This run uses the IHP SG13G2 PDK with a modified .lib file. The gates' delay, capacitance and power values were changed, so the results differ from those of the original IHP SG13G2. The other PDK files (.lef, .gds, wire RC) are unchanged.

## config.mk

```make
export PLATFORM = ihp-sg13g2
export DESIGN_NAME = sbox_layer_ctrl
export DESIGN_NICKNAME = d
export VERILOG_FILES = /design/src/rtl/sbox_layer_ctrl.sv
export SDC_FILE = /design/constraint.sdc
export NUM_CORES = 1
export LEC_CHECK = 0
export ABC_AREA = 1
export BUFFER_PORTS_ARGS = -buffer_cell sg13g2_buf_2
export CORE_ASPECT_RATIO = 1.25
export CORE_MARGIN = 30
export CORE_UTILIZATION = 55
export DETAILED_ROUTE_END_ITERATION = 10
export LIB_FILES = /design/modified/sg13g2_stdcell_typ_1p20V_25C.lib
export PLACE_DENSITY_LB_ADDON = 0.25
export SYNTH_ARGS = -nofsm -noshare
export SYNTH_HDL_FRONTEND = slang
export SYNTH_SLANG_ARGS = --single-unit
```

## constraint.sdc

```tcl
create_clock -name clk -period 2.1 [get_ports clk]
set_input_delay 0.42 -clock clk [delete_from_list [all_inputs] [get_ports clk]]
set_output_delay 0.42 -clock clk [all_outputs]
set_load 0.1 [all_outputs]
```

## src/rtl/sbox_layer_ctrl.sv

```systemverilog
// Serial substitution layer: a 4*NIBBLES-bit state is pushed nibble by nibble
// through one shared 4-bit S-box, results written back in place.

module sub_byte (
    input  logic [3:0] nib_i,
    output logic [3:0] nib_o
);
    always_comb begin
        nib_o = 4'h0;
        unique case (nib_i)
            4'h0: nib_o = 4'hc;
            4'h1: nib_o = 4'h5;
            4'h2: nib_o = 4'h6;
            4'h3: nib_o = 4'hb;
            4'h4: nib_o = 4'h9;
            4'h5: nib_o = 4'h0;
            4'h6: nib_o = 4'ha;
            4'h7: nib_o = 4'hd;
            4'h8: nib_o = 4'h3;
            4'h9: nib_o = 4'he;
            4'ha: nib_o = 4'hf;
            4'hb: nib_o = 4'h8;
            4'hc: nib_o = 4'h4;
            4'hd: nib_o = 4'h7;
            4'he: nib_o = 4'h1;
            4'hf: nib_o = 4'h2;
            default: nib_o = 4'h0;
        endcase
    end
endmodule

module sbox_layer_ctrl #(
    parameter int NIBBLES = 16,
    parameter int CW      = 4
) (
    input  logic                   clk,
    input  logic                   rst_n,
    input  logic                   clear,
    input  logic                   in_valid,
    output logic                   in_ready,
    input  logic [4*NIBBLES-1:0]   in_data,
    output logic                   out_valid,
    input  logic                   out_ready,
    output logic [4*NIBBLES-1:0]   out_data,
    output logic                   busy,
    output logic [CW-1:0]          nib_idx,
    output logic [1:0]             fsm_state_o
);
    // Handshakes: a transfer happens on a rising edge where valid and ready are
    // both high. in_ready is high only in IDLE; out_valid only in DONE, where
    // out_data is held stable until out_ready. clear overrides both transfers.

    typedef enum logic [1:0] {
        ST_IDLE = 2'd0,
        ST_SUB  = 2'd1,
        ST_DONE = 2'd2
    } fsm_t;

    localparam logic [CW-1:0] LAST_IDX = CW'(NIBBLES - 1);

    fsm_t                      fsm_q;
    logic [NIBBLES-1:0][3:0]   state_q;
    logic [CW-1:0]             cnt_q;
    logic                      in_ready_q;
    logic                      out_valid_q;
    logic                      busy_q;

    logic [3:0]                sub_in_d;
    logic [3:0]                sub_out_d;

    assign sub_in_d = state_q[cnt_q];

    sub_byte u_sub_byte (
        .nib_i (sub_in_d),
        .nib_o (sub_out_d)
    );

    always_ff @(posedge clk or negedge rst_n) begin
        if (!rst_n) begin
            fsm_q       <= ST_IDLE;
            state_q     <= '0;
            cnt_q       <= '0;
            in_ready_q  <= 1'b1;
            out_valid_q <= 1'b0;
            busy_q      <= 1'b0;
        end else if (clear) begin
            // The state register is deliberately left untouched on abort.
            fsm_q       <= ST_IDLE;
            cnt_q       <= '0;
            in_ready_q  <= 1'b1;
            out_valid_q <= 1'b0;
            busy_q      <= 1'b0;
        end else begin
            unique case (fsm_q)
                ST_IDLE: begin
                    if (in_valid && in_ready_q) begin
                        state_q    <= in_data;
                        cnt_q      <= '0;
                        fsm_q      <= ST_SUB;
                        in_ready_q <= 1'b0;
                        busy_q     <= 1'b1;
                    end
                end
                ST_SUB: begin
                    state_q[cnt_q] <= sub_out_d;
                    if (cnt_q == LAST_IDX) begin
                        cnt_q       <= '0;
                        fsm_q       <= ST_DONE;
                        out_valid_q <= 1'b1;
                    end else begin
                        cnt_q <= cnt_q + 1'b1;
                    end
                end
                ST_DONE: begin
                    if (out_ready) begin
                        fsm_q       <= ST_IDLE;
                        out_valid_q <= 1'b0;
                        in_ready_q  <= 1'b1;
                        busy_q      <= 1'b0;
                    end
                end
                default: begin
                    fsm_q       <= ST_IDLE;
                    cnt_q       <= '0;
                    in_ready_q  <= 1'b1;
                    out_valid_q <= 1'b0;
                    busy_q      <= 1'b0;
                end
            endcase
        end
    end

    assign in_ready    = in_ready_q;
    assign out_valid   = out_valid_q;
    assign out_data    = state_q;
    assign busy        = busy_q;
    assign nib_idx     = cnt_q;
    assign fsm_state_o = fsm_q;

endmodule
```

## ihp-sg13g2_excerpts/config.mk

```make
# Some lines of ihp-sg13g2/config.mk
# The design's config.mk overrides what is set with ?=.
export DONT_USE_CELLS += \
sg13g2_lgcp_1 \
sg13g2_sighold \
sg13g2_slgcp_1 \
sg13g2_dfrbp_2
export IO_PLACER_V ?= Metal2
export IO_PLACER_H ?= Metal3
export CORE_MARGIN ?= 17.5
export PLACE_DENSITY ?= 0.65
export MIN_ROUTING_LAYER    ?= Metal2
export MAX_ROUTING_LAYER    ?= Metal5
```

## ihp-sg13g2_excerpts/tech.lef

```lef
# Some lines of ihp-sg13g2/lef/sg13g2_tech.lef
LAYER Metal2
  TYPE ROUTING ;
  DIRECTION VERTICAL ;
  PITCH 0.48 ;
  WIDTH 0.20 ;
END Metal2
LAYER Metal3
  TYPE ROUTING ;
  DIRECTION HORIZONTAL ;
  PITCH 0.42 ;
  WIDTH 0.20 ;
END Metal3
LAYER Metal4
  TYPE ROUTING ;
  DIRECTION VERTICAL ;
  PITCH 0.48 ;
  WIDTH 0.20 ;
END Metal4
LAYER Metal5
  TYPE ROUTING ;
  DIRECTION HORIZONTAL ;
  PITCH 0.42 ;
  WIDTH 0.20 ;
END Metal5
# Some lines of ihp-sg13g2/lef/sg13g2_stdcell.lef
SITE CoreSite
  CLASS CORE ;
  SIZE 0.48 BY 3.78 ;
END CoreSite
```

## ihp-sg13g2_excerpts/setRC.tcl

```tcl
# Some lines of ihp-sg13g2/setRC.tcl
# kohm/um and pF/um, for estimates until the routed wires are extracted.
set_layer_rc -layer Metal2 -resistance 2.53519E-03 -capacitance 1.69121E-04
set_layer_rc -layer Metal3 -resistance 1.54329E-03 -capacitance 1.82832E-04
set_layer_rc -layer Metal4 -resistance 6.31424E-04 -capacitance 1.66454E-04
set_layer_rc -layer Metal5 -resistance 6.84051E-04 -capacitance 8.57431E-05
set_wire_rc -signal -resistance 2.07259E-03 -capacitance 1.73072E-04
set_wire_rc -clock -resistance 2.48603E-03 -capacitance 1.44812E-04
```

## ihp-sg13g2_excerpts/modified/cells.lib

```liberty
/* modified .lib: these are not the original PDK's values */
/* An excerpt, not the whole library; the values are the modified ones that the flow read. Cells:
   for some kinds of gate, the type with the most instances after synthesis (run 1). It also covers
   part of the worst setup path after synthesis (run 1). Delay tables are given for some arcs of
   that path, cut to the rows and columns near its slews and loads. The other tables are samples,
   cut to their first index points. Other cells, attributes and tables are omitted. */
/* /design/modified/sg13g2_stdcell_typ_1p20V_25C.lib (modified) */
library (sg13g2_stdcell_typ_1p20V_25C) {
  delay_model : table_lookup;
  capacitive_load_unit (1,pf);
  leakage_power_unit : "1pW";
  time_unit : "1ns";
  voltage_unit : "1V";
  nom_voltage : 1.2;
  power_lut_template (POWER_7x7ds1) {
    variable_1 : input_transition_time;
    variable_2 : total_output_net_capacitance;
  }
  lu_table_template (TIMING_DELAY_7x7ds1) {
    variable_1 : input_net_transition;
    variable_2 : total_output_net_capacitance;
  }
  power_lut_template (passive_POWER_7x1ds1) {
    variable_1 : input_transition_time;
  }
  cell (sg13g2_a21oi_1) {
    area : 9.072;
    cell_leakage_power : 139.662;
    pin (Y) {
      direction : "output";
      function : "!((A1*A2)+B1)";
      timing () {
        related_pin : "A1";
        timing_sense : negative_unate;
        timing_type : combinational;
        cell_rise (TIMING_DELAY_7x7ds1) {
          index_1 ("0.0186, 0.0966");
          index_2 ("0.001, 0.0234");
          values ( \
            "0.0581686, 0.221592", \
            "0.0900833, 0.261841" \
          );
        }
      }
      internal_power () {
        related_pin : "B1";
        rise_power (POWER_7x7ds1) {
          index_1 ("0.0186, 0.0966");
          index_2 ("0.001, 0.0234, 0.039");
          values ( \
            "0.00134492, 0.00161325, 0.0015885", \
            "0.00130927, 0.00146401, 0.00149281" \
          );
        }
      }
    }
    pin (A1) {
      direction : "input";
      capacitance : 0.00322489;
    }
    pin (A2) {
      direction : "input";
      capacitance : 0.00326295;
    }
    pin (B1) {
      direction : "input";
      capacitance : 0.00307977;
    }
  }
  cell (sg13g2_buf_1) {
    area : 7.2576;
    cell_leakage_power : 90.4599;
    pin (X) {
      direction : "output";
      function : "A";
    }
    pin (A) {
      direction : "input";
      capacitance : 0.00212759;
    }
  }
  cell (sg13g2_buf_16) {
    area : 45.36;
    pin (X) {
      direction : "output";
      function : "A";
      timing () {
        related_pin : "A";
        timing_sense : positive_unate;
        timing_type : combinational;
        cell_fall (TIMING_DELAY_7x7ds1) {
          index_1 ("0.0186, 0.0966, 0.174");
          index_2 ("0.001, 0.3744");
          values ( \
            "0.0763787, 0.156768", \
            "0.12119, 0.203144", \
            "0.150943, 0.235368" \
          );
        }
      }
    }
    pin (A) {
      direction : "input";
      capacitance : 0.0160269;
    }
  }
  cell (sg13g2_dfrbpq_1) {
    area : 48.9888;
    cell_leakage_power : 423.728;
    pin (Q) {
      direction : "output";
      function : "IQ";
      timing () {
        related_pin : "CLK";
        timing_sense : non_unate;
        timing_type : rising_edge;
        cell_rise (TIMING_DELAY_7x7ds1) {
          index_1 ("0.0186, 0.0966, 0.174");
          index_2 ("0.108, 0.18, 0.3");
          values ( \
            "0.506475, 0.727562, 1.09587", \
            "0.548636, 0.769864, 1.13889", \
            "0.576929, 0.798069, 1.16864" \
          );
        }
      }
    }
    pin (CLK) {
      direction : "input";
      capacitance : 0.0034621;
      internal_power () {
        rise_power (passive_POWER_7x1ds1) {
          index_1 ("0.0186, 0.0966");
          values ( \
            "0.0109363, 0.0105539" \
          );
        }
      }
    }
    pin (D) {
      direction : "input";
      capacitance : 0.00177452;
    }
    pin (RESET_B) {
      direction : "input";
      capacitance : 0.00635832;
    }
    ff (IQ,IQN) {
      clear : "RESET_B'";
      clocked_on : "CLK";
      next_state : "D";
    }
  }
  cell (sg13g2_inv_1) {
    area : 5.4432;
    cell_leakage_power : 54.1828;
    pin (Y) {
      direction : "output";
      function : "!(A)";
      timing () {
        related_pin : "A";
        timing_sense : negative_unate;
        timing_type : combinational;
        cell_rise (TIMING_DELAY_7x7ds1) {
          index_1 ("0.0186, 0.0966");
          index_2 ("0.001, 0.0234");
          values ( \
            "0.0211816, 0.0874438", \
            "0.0410284, 0.1312" \
          );
        }
      }
    }
    pin (A) {
      direction : "input";
      capacitance : 0.0026954;
    }
  }
  cell (sg13g2_nand2_1) {
    area : 7.2576;
    cell_leakage_power : 75.5584;
    pin (Y) {
      direction : "output";
      function : "!(A*B)";
    }
    pin (A) {
      direction : "input";
      capacitance : 0.00366513;
    }
    pin (B) {
      direction : "input";
      capacitance : 0.00378221;
    }
  }
  cell (sg13g2_nand2_2) {
    area : 10.8864;
    pin (Y) {
      direction : "output";
      function : "!(A*B)";
      timing () {
        related_pin : "B";
        timing_sense : negative_unate;
        timing_type : combinational;
        cell_fall (TIMING_DELAY_7x7ds1) {
          index_1 ("0.0186, 0.0966, 0.174");
          index_2 ("0.001, 0.0468");
          values ( \
            "0.039577, 0.157158", \
            "0.0676795, 0.200781", \
            "0.083457, 0.23801" \
          );
        }
      }
    }
    pin (A) {
      direction : "input";
      capacitance : 0.00710136;
    }
    pin (B) {
      direction : "input";
      capacitance : 0.00725568;
    }
  }
  cell (sg13g2_nor2_1) {
    area : 7.2576;
    cell_leakage_power : 97.0205;
    pin (Y) {
      direction : "output";
      function : "!(A+B)";
      internal_power () {
        related_pin : "B";
        rise_power (POWER_7x7ds1) {
          index_1 ("0.0186, 0.0966, 0.174");
          index_2 ("0.001, 0.0234");
          values ( \
            "0.00193233, 0.00229375", \
            "0.00186016, 0.00207464", \
            "0.00199346, 0.0020555" \
          );
        }
      }
    }
    pin (A) {
      direction : "input";
      capacitance : 0.00297987;
    }
    pin (B) {
      direction : "input";
      capacitance : 0.00286068;
    }
  }
  cell (sg13g2_nor2_2) {
    area : 10.8864;
    pin (Y) {
      direction : "output";
      function : "!(A+B)";
      timing () {
        related_pin : "A";
        timing_sense : negative_unate;
        timing_type : combinational;
        cell_rise (TIMING_DELAY_7x7ds1) {
          index_1 ("0.0186, 0.0966");
          index_2 ("0.001, 0.0234, 0.039");
          values ( \
            "0.0401825, 0.108327, 0.154591", \
            "0.0639827, 0.139636, 0.186712" \
          );
        }
      }
    }
    pin (A) {
      direction : "input";
      capacitance : 0.00568725;
    }
    pin (B) {
      direction : "input";
      capacitance : 0.00549223;
    }
  }
  cell (sg13g2_o21ai_1) {
    area : 9.072;
    cell_leakage_power : 87.3816;
    pin (Y) {
      direction : "output";
      function : "!((A1+A2)*B1)";
      timing () {
        related_pin : "A1";
        timing_sense : negative_unate;
        timing_type : combinational;
        cell_rise (TIMING_DELAY_7x7ds1) {
          index_1 ("0.0186, 0.0966");
          index_2 ("0.001, 0.0234");
          values ( \
            "0.0748625, 0.250462", \
            "0.10679, 0.286756" \
          );
        }
      }
    }
    pin (A1) {
      direction : "input";
      capacitance : 0.00357384;
    }
    pin (A2) {
      direction : "input";
      capacitance : 0.00354104;
    }
    pin (B1) {
      direction : "input";
      capacitance : 0.00340221;
    }
  }
  cell (sg13g2_xnor2_1) {
    area : 14.5152;
    cell_leakage_power : 266.831;
    pin (Y) {
      direction : "output";
      function : "!(A^B)";
      timing () {
        related_pin : "B";
        timing_sense : non_unate;
        timing_type : combinational;
        cell_rise (TIMING_DELAY_7x7ds1) {
          index_1 ("0.0186, 0.0966, 0.174");
          index_2 ("0.0234, 0.039");
          values ( \
            "0.167595, 0.251317", \
            "0.201087, 0.285078", \
            "0.232962, 0.317854" \
          );
        }
      }
    }
    pin (A) {
      direction : "input";
      capacitance : 0.00494718;
    }
    pin (B) {
      direction : "input";
      capacitance : 0.00447771;
    }
  }
}
```

(results with the modified .lib)
== The excerpt's cells in the synthesized netlist (run 1) ==
{| class="wikitable"
|+ Cells by type
! cell !! count !! total area (sq um)
|-
| nor2_1 || 162 || 1,175.7
|-
| a21oi_1 || 97 || 880.0
|-
| inv_1 || 94 || 511.7
|-
| nand2_1 || 84 || 609.6
|-
| dfrbpq_1 || 73 || 3,576.2
|-
| nor2_2 || 32 || 348.4
|-
| o21ai_1 || 23 || 208.7
|-
| nand2_2 || 18 || 196.0
|-
| buf_1 || 16 || 116.1
|-
| xnor2_1 || 4 || 58.1
|-
| buf_16 || 2 || 90.7
|-
| other types (13) || 139 || 1,518.5
|-
| all cells || 744 || 9,289.6
|}

== Cell delays on the worst setup path before layout (run 1) ==
OpenSTA, ideal clock, no wires.

* Kind: reg-to-reg
* Launch clock arrival: 0.0000 ns

{| class="wikitable"
|+ Arcs
! cell !! timing arc !! edges !! slew at the input (ns) !! output load (pF) !! cell delay (ns) !! output arrival (ns)
|-
| dfrbpq_1 || CLK->Q || rise->rise || 0.0000 || 0.1327 || 0.5722 || 0.5722
|-
| buf_16 || A->X || rise->rise || 0.6011 || 0.0454 || 0.2503 || 0.8225
|-
| nor2_2 || B->Y || rise->fall || 0.0602 || 0.0266 || 0.0742 || 0.8967
|-
| buf_16 || A->X || fall->fall || 0.0614 || 0.0732 || 0.1166 || 1.0133
|-
| nand2_2 || A->Y || fall->rise || 0.0373 || 0.0076 || 0.0415 || 1.0549
|-
| nand2_2 || B->Y || rise->fall || 0.0982 || 0.0057 || 0.0818 || 1.1367
|-
| nor2_2 || A->Y || fall->rise || 0.0577 || 0.0056 || 0.0670 || 1.2037
|-
| nor2_2 || B->Y || rise->fall || 0.0509 || 0.0054 || 0.0353 || 1.2390
|-
| nor2_2 || B->Y || fall->rise || 0.0406 || 0.0076 || 0.0591 || 1.2981
|-
| nand2_2 || B->Y || rise->fall || 0.0538 || 0.0180 || 0.0986 || 1.3967
|-
| nor2_2 || A->Y || fall->rise || 0.0820 || 0.0199 || 0.1223 || 1.5190
|-
| nor2b_2 || A->Y || rise->fall || 0.1046 || 0.0054 || 0.0495 || 1.5685
|-
| nor2b_2 || A->Y || fall->rise || 0.0326 || 0.0056 || 0.0494 || 1.6180
|-
| nor2_2 || B->Y || rise->fall || 0.0446 || 0.0045 || 0.0320 || 1.6500
|-
| xnor2_1 || B->Y || fall->rise || 0.0303 || 0.0258 || 0.1856 || 1.8355
|-
| buf_8 || A->X || rise->rise || 0.2228 || 0.0571 || 0.1848 || 2.0204
|-
| nor2b_2 || A->Y || rise->fall || 0.0600 || 0.0054 || 0.0378 || 2.0582
|-
| nor2b_2 || A->Y || fall->rise || 0.0277 || 0.0029 || 0.0397 || 2.0979
|-
| nor2b_1 || A->Y || rise->fall || 0.0330 || 0.0018 || 0.0283 || 2.1262
|}

* Arrival: 2.1262 ns
* Required time: 1.9688 ns
* Setup slack: -0.1575 ns

(results with the modified .lib)
==> run_results.csv, run 1 <==
group,metric,value,unit
grt,antenna_found_initial,0,
sta,final-setup-viol-count,16,
die,initial_core_util,55.9,%
power,p_leak,297,nW
grt,grt.total_usage,9.61,%
clock_tree,cts.sink_count,73,
grt,grt_pass1_wl,38400,um
grt,grt_start_max_net_pins,17,
outcome,status,"complete, but fails checks",
clock_tree,h-tree-depth,4,
placement,dp.cells,918,
logic_synthesis,seq_area_frac_synth,38.5,%
sta,timing.final.crit_period,2150,ps
clock_tree,cts_made_buffers,17,
worst_setup_path,cp_data_arrival_time,2380,ps
sta,drv_fanout,1,
die,taps,0,
detailed_routing,viasPerCell,5.83,
run,cap_viol_max_count,0,
die,dieArea,36200,um^2
worst_setup_path,worst_ep_required_time,2330,ps
cells_and_area,nNetsFinal,1034,
logic_synthesis,synth.avg_cell_area,12.5,um^2
detailed_routing,wl_metal4,2040,um
sta,setup_ws,-50.6,ps
worst_setup_path,slowest_stage,"dfrbpq_2",
sta,maxSlewViolCount,0,
die,die_h,205,um
logic_synthesis,ys.flop_type,"dfrbpq_1",
sta,finClkSkew,10.6,ps
die,rows,38,
outcome,violations,"max-fanout violations, negative setup slack",
sta,finalCritPeriodShare,102,%
detailed_routing,dr_total_vias,5700,
sta,fmax,465,MHz
logic_synthesis,synth_warnings,1,
detailed_routing,antenna_left,0,
die,coreArea,16600,um^2
worst_setup_path,end_kind,"flop",
worst_setup_path,timing.critical_path.buf_inv,4,
detailed_routing,drc,0,
placement,gp_congestion,0.564,
placement,place_ws,-92.7,ps
detailed_routing,dr.pass1.iters,5,
cells_and_area,syn2layout_area_growth,30.4,%
clock_tree,hold_buffers,0,
detailed_routing,wl_metal3,10800,um
cells_and_area,postLayoutCoreUtil,72.9,%
detailed_routing,wire_per_inst,27.7,um
logic_synthesis,ys_seq_elements,73,
clock_tree,cts-root-buf,"buf_8",
min_path,holdCritPathClass,"input port to flop",
worst_setup_path,cp_top_family,"simple AND/OR/NAND/NOR gates",
grt,first_global_vias,5352,
worst_setup_path,crit_path_frequent_cell,"nor2_2",
grt,grt-ovfl-total,0,
placement,port_buffers,141,
cells_and_area,finalNonFillerCells,978,
detailed_routing,drt-total-wl,27100,um
worst_setup_path,cp_cell_sequence,"buf_8 > nand2_2 > buf_8 > nor2b_1 > nor2_2 > nand2_2 > nand2_1 > nand2_1 > nor2_2 > buf_8 > xnor2_1 > nor2_2 > nor2_2 > xnor2_1 > buf_8 > nor2_2 > nor2b_1 > nor2_2",
clock_tree,cts.path.max_buffers,2,
clock_tree,clkTransAtPathRegs,40,ps
cells_and_area,n_antenna_cell,0,
sta,finalHoldWorstSlack,326,ps
worst_setup_path,path_class,"flop to flop",
worst_setup_path,critPathLaunchType,"flop",
detailed_routing,wl_metal2,14200,um
power,ir_drop,19.1,mV
cells_and_area,stdcell_area,12100,um^2
sta,hold_viol,0,
logic_synthesis,netlist_area,9290,um^2
logic_synthesis,netlist_instances,744,
detailed_routing,dr.first_iter.drc_count,384,
cells_and_area,layout-drive-gt1-share,31.2,%
worst_setup_path,worst-path-max-fanout,8,
die,ioPinCount,142,
power,power.density,950,nW/um^2
sta,slew_headroom,84.5,%
logic_synthesis,syn_nets,813,
logic_synthesis,yosysUniqueCellTypes,24,
sta,rsz0062_at_grt,"yes",
die,die_w,176,um
sta,tightest_slew,388,ps
placement,dp_hpwl,21500,um
clock_tree,cts_tree,"built",
worst_setup_path,slowest_delay,270,ps
placement,post_dp_cell_area,10700,um^2
clock_tree,insertion_delay,360,ps
==> sequential cells by signal (all words and copies together), names as in the netlist <==
name         count
out_data        64
busy             1
out_valid        1
nib_idx          4
in_ready         1
fsm_state_o      2
==> logic make-up after synthesis <==
group / count (synthesis) / synth area share [%]
buffers and inverters: 126 / 10.4
and+or+nand+nor: 417 / 38.3
xor gates and xnor gates: 4 / 0.625
DFF: 73 / 38.5
AOI/OAI and AO/OA: 124 / 12.2
==> per-stage QoR <==
step                total power, mW  TNS, ps
floorplan                      7.73        0
global placement               9.10    -4.81
detailed placement             9.23    -1770
CTS                            11.0        0
global route                   12.0    -4380
finish                         11.5     -365
==> layer usage <==
| metal | up-vias | part of all wire (%) | global-route usage (%) |
|---|---|---|---|
| Metal1 | 2807 | - | - |
| Metal2 | 2601 | 52 | 25.4 |
| Metal3 | 288 | 40 | 14.0 |
| Metal4 | 4 | 7.5 | 0.371 |
| Metal5 | - | 0.092 | 0 |
==> synthesized netlist by cell type, types with 12 or more instances <==
| cell | instances | area, um^2 |
|---|---|---|
| a21oi_1 | 97 | 880 |
| buf_1 | 16 | 116 |
| dfrbpq_1 | 73 | 3580 |
| inv_1 | 94 | 512 |
| nand2_1 | 84 | 610 |
| nand2_2 | 18 | 196 |
| nor2_1 | 162 | 1180 |
| nor2_2 | 32 | 348 |
| nor2b_1 | 63 | 572 |
| nor2b_2 | 33 | 419 |
| nor3_1 | 12 | 109 |
| o21ai_1 | 23 | 209 |
==> worst reg2reg max path, stage by stage, from the launching register on <==
cell,delay [ps]
dfrbpq_2,270
buf_8,120
nand2_2,80
buf_8,130
nor2b_1,40
nor2_2,80
nand2_2,80
nand2_1,50
nand2_1,80
nor2_2,120
buf_8,130
xnor2_1,120
nor2_2,70
nor2_2,70
xnor2_1,210
buf_8,190
nor2_2,40
nor2b_1,70
nor2_2,40
==> cells in the final DEF, fill, tap and decap left out, types with 9 or more instances in the layout <==
master      n
nor2b_2    38
inv_1      93
buf_2     151
nor2_2     42
nor3_1     12
o21ai_1    23
dfrbpq_1   71
nand2_1    80
buf_8      19
buf_1      67
buf_4       9
nor2b_1    58
nor2_1    152
nand2_2    22
buf_16     16
a21oi_1    97
==> power by group <==
group | total, mW | internal (mW) | switching [mW]
sequential | 3.16 | 2.77 | 0.398
clock | 1.63 | 1.09 | 0.544
combinational | 6.72 | 1.83 | 4.89
==> timing repair <==
action / 4_1_cts / 5_1_grt
setup buffers: 0 / 28
endpoints found under the setup margin: 45 / 60
resized for setup: 6 / 40
pin swaps: 0 / 17
==> area by class of cell <==
| type | instances | area [um^2] |
|---|---|---|
| clock buffers | 32 | 909 |
| fillers | 786 | 4500 |
| inverters | 98 | 557 |
| multi-input cells | 545 | 4820 |
| flip-flops and latches | 73 | 3580 |
| repair buffers | 230 | 2250 |
==> final timing paths <==
path	startpoint	endpoint	slack, ps	depth (start not counted)
worst max-delay path	nib_idx[0]	out_data[16]	-50	18
worst min-delay path	in_data[43]	out_data[43]	330	3
worst max register to register	nib_idx[0]	out_data[16]	-50	18
worst min register to register	out_valid	out_valid	340	2
max in group asynchronous	rst_n	out_data[8]	1150	3
min in group asynchronous	rst_n	out_data[53]	380	1
Power figures use the tool's default switching activity.
==> inputs of run 2 (changes only) <==
ABC_AREA = default   (was 1)
CORE_UTILIZATION = 53   (was 55)
clock period = 2.3 ns   (was 2.1 ns; I/O delays follow)
(results with the modified .lib)
==> run 2 against run 1 <==
The flow finishes with violations (max-fanout violations). Hold slack worse by 72 ps. Cell count down 37%. Design area down 23%. Synthesized cell count down 45%. Synthesized area down 20%. Die area down 12%. Sequential power down 31%. Fmax down 2.1%. Sequential share of layout area up 8.9 points. Count of clock-buffer cells in the layout unchanged. Wire length down 18%. Highest routed layer unchanged.
==> run_results.csv, run 2 <==
group,metric,value,unit
worst_setup_path,cp_top_family,"simple AND/OR/NAND/NOR gates",
sta,drv_fanout,1,
grt,grt-ovfl-total,0,
cells_and_area,final_cell_mix,"buf_2, o21ai_1, dfrbpq_1",
clock_tree,h-tree-depth,4,
cells_and_area,syn2layout_area_growth,25.7,%
worst_setup_path,worst_ep_required_time,2570,ps
cells_and_area,stdcell_area,9300,um^2
logic_synthesis,synth.avg_cell_area,18.0,um^2
sta,hold_viol,0,
min_path,hp-start,"clear",
grt,grt_pass1_wl,31800,um
clock_tree,cts_tree,"built",
worst_setup_path,rrSetupSlack,100,ps
clock_tree,cts.path.max_buffers,2,
sta,finClkSkew,7.15,ps
detailed_routing,wl_metal3,9560,um
placement,port_buffers,141,
placement,dp.cells,585,
die,ioPinCount,142,
sta,setup_tns,0,ps
grt,first_global_vias,4155,
power,power.clock.fraction,18.6,%
sta,final-setup-viol-count,0,
cells_and_area,finalNonFillerCells,621,
power,switching_share,42.2,%
logic_synthesis,ys.flop_type,"dfrbpq_1",
detailed_routing,dr.pass1.iters,4,
power,power.density,553,nW/um^2
die,taps,0,
worst_setup_path,path_class,"flop to flop",
sta,finalCritPeriodShare,95.5,%
worst_setup_path,timing.rr.end,"out_data[49]",
logic_synthesis,ys_seq_elements,73,
logic_synthesis,yosysUniqueCellTypes,30,
grt,grt.total_usage,9.16,%
logic_synthesis,yosys.area.top_type,"dfrbpq_1",
grt,antenna_found_initial,0,
detailed_routing,wl_metal4,1480,um
cells_and_area,final_common_cell,"buf_2",
cells_and_area,fill_cells,687,
cells_and_area,nNetsFinal,677,
die,rows,34,
power,p_leak,244,nW
worst_setup_path,slowest_delay,320,ps
sta,slew_headroom,82.3,%
clock_tree,insertion_delay,410,ps
logic_synthesis,netlist.area_leader.share,48.3,%
detailed_routing,drc,0,
logic_synthesis,netlist_area,7400,um^2
worst_setup_path,worst-path-max-fanout,8,
logic_synthesis,synth.area.top_cells,"dfrbpq_1, a22oi_1, o21ai_1",
worst_setup_path,cp_cell_sequence,"buf_8 > mux4_1 > nand2_1 > and4_1 > xnor2_1 > a221oi_1 > buf_1 > nand3_1 > nand2_1",
run,cap_viol_max_count,0,
detailed_routing,viasPerCell,6.83,
min_path,min_to,"in_ready",
power,p_int,2.97,mW
detailed_routing,dr_total_vias,4241,
clock_tree,hold_buffers,0,
cells_and_area,n_antenna_cell,0,
sta,rsz0062_at_grt,"no",
worst_setup_path,timing.critical_path.buf_inv,2,
die,coreArea,13500,um^2
sta,timing.final.crit_period,2200,ps
detailed_routing,dr.first_iter.drc_count,342,
outcome,status,"complete, but fails checks",
die,dieArea,31800,um^2
clock_tree,cts.sink_count,73,
placement,post_dp_cell_area,8700,um^2
die,initial_core_util,54.8,%
min_path,holdCritPathClass,"input port to flop",
grt,grt_start_max_net_pins,17,
logic_synthesis,synth_warnings,1,
sta,maxSlewViolCount,0,
power,pwr-share-seq,42.5,%
sta,tightest_slew,445,ps
sta,fmax,455,MHz
outcome,violations,"max-fanout violations",
clock_tree,clkTransAtPathRegs,50,ps
die,die_w,166,um
logic_synthesis,syn_nets,481,
power,p_sw,2.17,mW
clock_tree,cts-root-buf,"buf_4",
logic_synthesis,seq_area_frac_synth,48.3,%
clock_tree,cts_made_buffers,17,
die,die_h,192,um
logic_synthesis,yosysMostFrequentCell,"dfrbpq_1",
worst_setup_path,r2r_cells,9,
placement,dp_hpwl,18000,um
worst_setup_path,reg2reg_from,"nib_idx[0]",
detailed_routing,antenna_left,0,
detailed_routing,drt-total-wl,22200,um
logic_synthesis,synthTopCellsByCount,"dfrbpq_1, o21ai_1, a22oi_1, nand2_1, nor2_1",
power,power.share.combinational,38.9,%
power,ir_drop,7.30,mV
min_path,hold_path_depth,2,
placement,gp_congestion,0.593,
detailed_routing,wl_metal2,11100,um
cells_and_area,largest_reg_flops,64,
cells_and_area,layout-drive-gt1-share,30.6,%
worst_setup_path,crit_path_frequent_cell,"nand2_1",
placement,place_ws,98.5,ps
sta,setup_ws,104,ps
worst_setup_path,end_kind,"flop",
worst_setup_path,cp_data_arrival_time,2470,ps
logic_synthesis,netlist_instances,412,
worst_setup_path,slowest_stage,"and4_1",
worst_setup_path,critPathLaunchType,"flop",
detailed_routing,wire_per_inst,35.7,um
[run 2: changes by cell type after synthesis, sizes merged, moves of 6 or more]
cell	previous run	this run
inv	98	3
buf	28	34
nor2b	96	4
nand3	5	15
nor2	194	19
a21oi	97	9
nand2	102	61
mux4	0	16
o21ai	23	71
a22oi	4	69
[run 2: cells by family (layout without fill, tap and decap cells)]
| group | Yosys count | in the layout | synth area share, % |
|---|---|---|---|
| and+or+nand+nor | 132 | 132 | 14.8 |
| muxes | 16 | 16 | 8.24 |
| DFF | 73 | 73 | 48.3 |
| AOI/OAI and AO/OA | 152 | 152 | 20.5 |
| xor gates and xnor gates | 2 | 2 | 0.392 |
| buffers and inverters | 37 | 246 | 7.77 |
[run 2: worst reg2reg max path: stages, from the launching register on]
cell,delay (ps)
dfrbpq_2,300
buf_8,170
mux4_1,300
nand2_1,80
and4_1,320
xnor2_1,130
a221oi_1,240
buf_1,270
nand3_1,160
nand2_1,90
[run 2: layout make-up]
cell class / instances / area [um^2] / area share (%)
multi-input cells: 302 / 3250 / 34.9
inverters: 3 / 16.3 / 0.176
repair buffers: 211 / 1910 / 20.5
flip-flops and latches: 73 / 3580 / 38.5
clock buffers: 32 / 552 / 5.93
[run 2: how the worst max path moves through the flow]
stage | from | endpoint | cells after the start
global placement | nib_idx[0] | out_data[17] | 10
floorplan | nib_idx[2] | out_data[49] | 11
CTS | nib_idx[0] | out_data[14] | 10
global route | nib_idx[0] | out_data[49] | 10
finish | nib_idx[0] | out_data[49] | 9
detailed placement | nib_idx[0] | out_data[29] | 10
[run 2: what timing repair did]
item	4_1_cts	5_1_grt
gates resized for setup	0	7
setup buffers	0	4
endpoints found under the setup margin	0	48
[run 2: through the flow]
step	power, mW	hold slack, ps	utilization [%]
floorplan	3.73	337	-
global placement	4.12	352	64.4
detailed placement	4.15	378	64.4
CTS	5.11	235	68.5
global route	5.33	225	68.9
finish	5.15	254	68.9
[run 2: power by group through the flow]
stage                     combinational (mW)  clock [mW]  sequential [mW]
after floorplan                        0.713           0             3.02
after global placement                  1.92           0             2.20
after detailed placement                1.94           0             2.20
after CTS                               1.96       0.967             2.18
after global routing                    2.11        1.01             2.21
final                                   2.00       0.957             2.19
[run 2: metal layers]
| layer | share of wire (%) | global-route usage, % |
|---|---|---|
| Metal3 | 43 | 13.7 |
| Metal4 | 6.7 | 0.285 |
| Metal5 | 0.072 | 0 |
| Metal2 | 50 | 23.9 |
==> inputs of run 3 (changes only) <==
REMOVE_ABC_BUFFERS = 1   (was default)
(results with the modified .lib)
==> run 3 against run 2 <==
The flow still finishes with violations (max-fanout violations). Register-to-register slack about the same. Global-route usage about the same. Count of clock-buffer cells in the layout down 8. Via count up 1.3%. Flip-flop and latch count unchanged. Clock power down 5.0%. Design area down 1.1%. Die area unchanged. Hold slack better by 12 ps. Combinational power about the same. Largest cell class unchanged. Highest routed layer unchanged.
==> run_results.csv, run 3 (same netlist as run 2, synthesis figures left out) <==
group,metric,value,unit
min_path,min_to,"fsm_state_o[1]",
placement,place_ws,-15.1,ps
clock_tree,insertion_delay,420,ps
die,initial_core_util,54.8,%
grt,antenna_found_initial,0,
outcome,status,"complete, but fails checks",
grt,grt-ovfl-total,0,
cells_and_area,nNetsFinal,673,
cells_and_area,n_antenna_cell,0,
sta,final-setup-viol-count,0,
sta,finClkSkew,10.0,ps
sta,setup_tns,0,ps
grt,grt_start_max_net_pins,17,
power,power.density,553,nW/um^2
worst_setup_path,rrSetupSlack,110,ps
worst_setup_path,worst_ep_required_time,2560,ps
detailed_routing,wire_per_inst,36.1,um
min_path,hp-start,"clear",
cells_and_area,syn2layout_area_growth,24.3,%
cells_and_area,final_common_cell,"buf_2",
clock_tree,h-tree-depth,4,
sta,hold_viol,0,
cells_and_area,fill_cells,659,
worst_setup_path,timing.rr.end,"out_data[10]",
worst_setup_path,r2r_cells,10,
detailed_routing,antenna_left,0,
placement,dp_hpwl,18000,um
sta,finalCritPeriodShare,95.1,%
sta,slew_headroom,80.3,%
placement,port_buffers,141,
die,coreArea,13500,um^2
die,dieArea,31800,um^2
run,cap_viol_max_count,0,
sta,fmax,457,MHz
clock_tree,cts_tree,"built",
clock_tree,cts.sink_count,73,
detailed_routing,drt-total-wl,22000,um
die,rows,34,
worst_setup_path,reg2reg_from,"nib_idx[1]",
detailed_routing,dr.pass1.iters,5,
clock_tree,cts.path.max_buffers,2,
detailed_routing,drc,0,
worst_setup_path,path_class,"flop to flop",
worst_setup_path,critPathLaunchType,"flop",
detailed_routing,dr.first_iter.drc_count,315,
clock_tree,cts-root-buf,"buf_4",
power,ir_drop,4.86,mV
cells_and_area,postLayoutCoreUtil,68.1,%
detailed_routing,wl_metal4,1370,um
die,taps,0,
cells_and_area,final_cell_mix,"buf_2, dfrbpq_1, o21ai_1",
worst_setup_path,end_kind,"flop",
worst_setup_path,cp_data_arrival_time,2450,ps
die,die_h,192,um
power,total_power,5.09,mW
cells_and_area,layout-drive-gt1-share,30.7,%
grt,grt_pass1_wl,32100,um
sta,setup_ws,112,ps
detailed_routing,wl_metal2,12100,um
sta,timing.final.crit_period,2190,ps
die,ioPinCount,142,
grt,first_global_vias,4182,
sta,maxSlewViolCount,0,
sta,tightest_slew,494,ps
detailed_routing,viasPerCell,7.05,
die,die_w,166,um
worst_setup_path,worst-path-max-fanout,8,
outcome,violations,"max-fanout violations",
min_path,hold_path_depth,2,
power,p_leak,250,nW
detailed_routing,wl_metal3,8530,um
clock_tree,hold_buffers,0,
cells_and_area,largest_reg_flops,64,
min_path,holdCritPathClass,"input port to flop",
clock_tree,cts_made_buffers,17,
clock_tree,clkTransAtPathRegs,40,ps
grt,grt.total_usage,9.13,%
placement,gp_congestion,0.526,
detailed_routing,dr_total_vias,4295,
sta,drv_fanout,1,
[run 3: cell types whose count changed in the layout (fill, tap and decap cells not counted), sizes merged]
cell  before  now
buf      243  231
[run 3: how the worst max path moves through the flow]
stage | slack [ps] | start | end
floorplan | -1060 | nib_idx[1] | out_data[13]
global placement | 70 | nib_idx[1] | out_data[49]
detailed placement | -20 | nib_idx[1] | out_data[49]
CTS | 10 | nib_idx[1] | out_data[61]
global route | -30 | nib_idx[1] | out_data[50]
finish | 110 | nib_idx[1] | out_data[10]
[run 3: critical path, stage by stage (launching register included)]
cell and delay, ps:
dfrbpq_2 270, buf_1 220, mux4_1 340, a22oi_1 160, nand2_2 110, buf_1 190, o21ai_1 110, nand2b_1 140
o21ai_1 80, buf_1 240, o21ai_1 170
[run 3: area by class of cell]
class,instances,area [um^2],share of cell area [%]
clock buffers,24,494,5.36
inverters,3,16.3,0.177
multi-input cells,302,3250,35.3
flip-flops and latches,73,3580,38.9
repair buffers,207,1860,20.3
[run 3: metal layers]
| metal | share of wire [%] | GRT usage, % |
|---|---|---|
| Metal2 | 55 | 25.6 |
| Metal3 | 39 | 12.5 |
| Metal4 | 6.2 | 0.128 |
| Metal5 | 0.023 | 0 |
[run 3: where the power goes]
| group | internal, mW | total (mW) | switching, mW |
|---|---|---|---|
| combinational | 0.381 | 2.01 | 1.62 |
| sequential | 2.02 | 2.17 | 0.154 |
| clock | 0.529 | 0.909 | 0.380 |
| total | 2.93 | 5.09 | 2.16 |
[run 3: stage by stage]
step           hold slack (ps)  cells  area, um^2
2_1_floorplan              336    378        6840
3_3_place_gp               348    582        8650
3_5_place_dp               361    583        8660
4_1_cts                    241    607        9150
5_1_grt                    238    609        9200
6_report                   265    609        9200
[run 3: repair_timing]
action / CTS / global route
gates resized for setup: 2 / 6
endpoints found under the setup margin: 10 / 49
setup buffers: 0 / 2
pin swaps: 0 / 2
gates cloned: 0 / 0
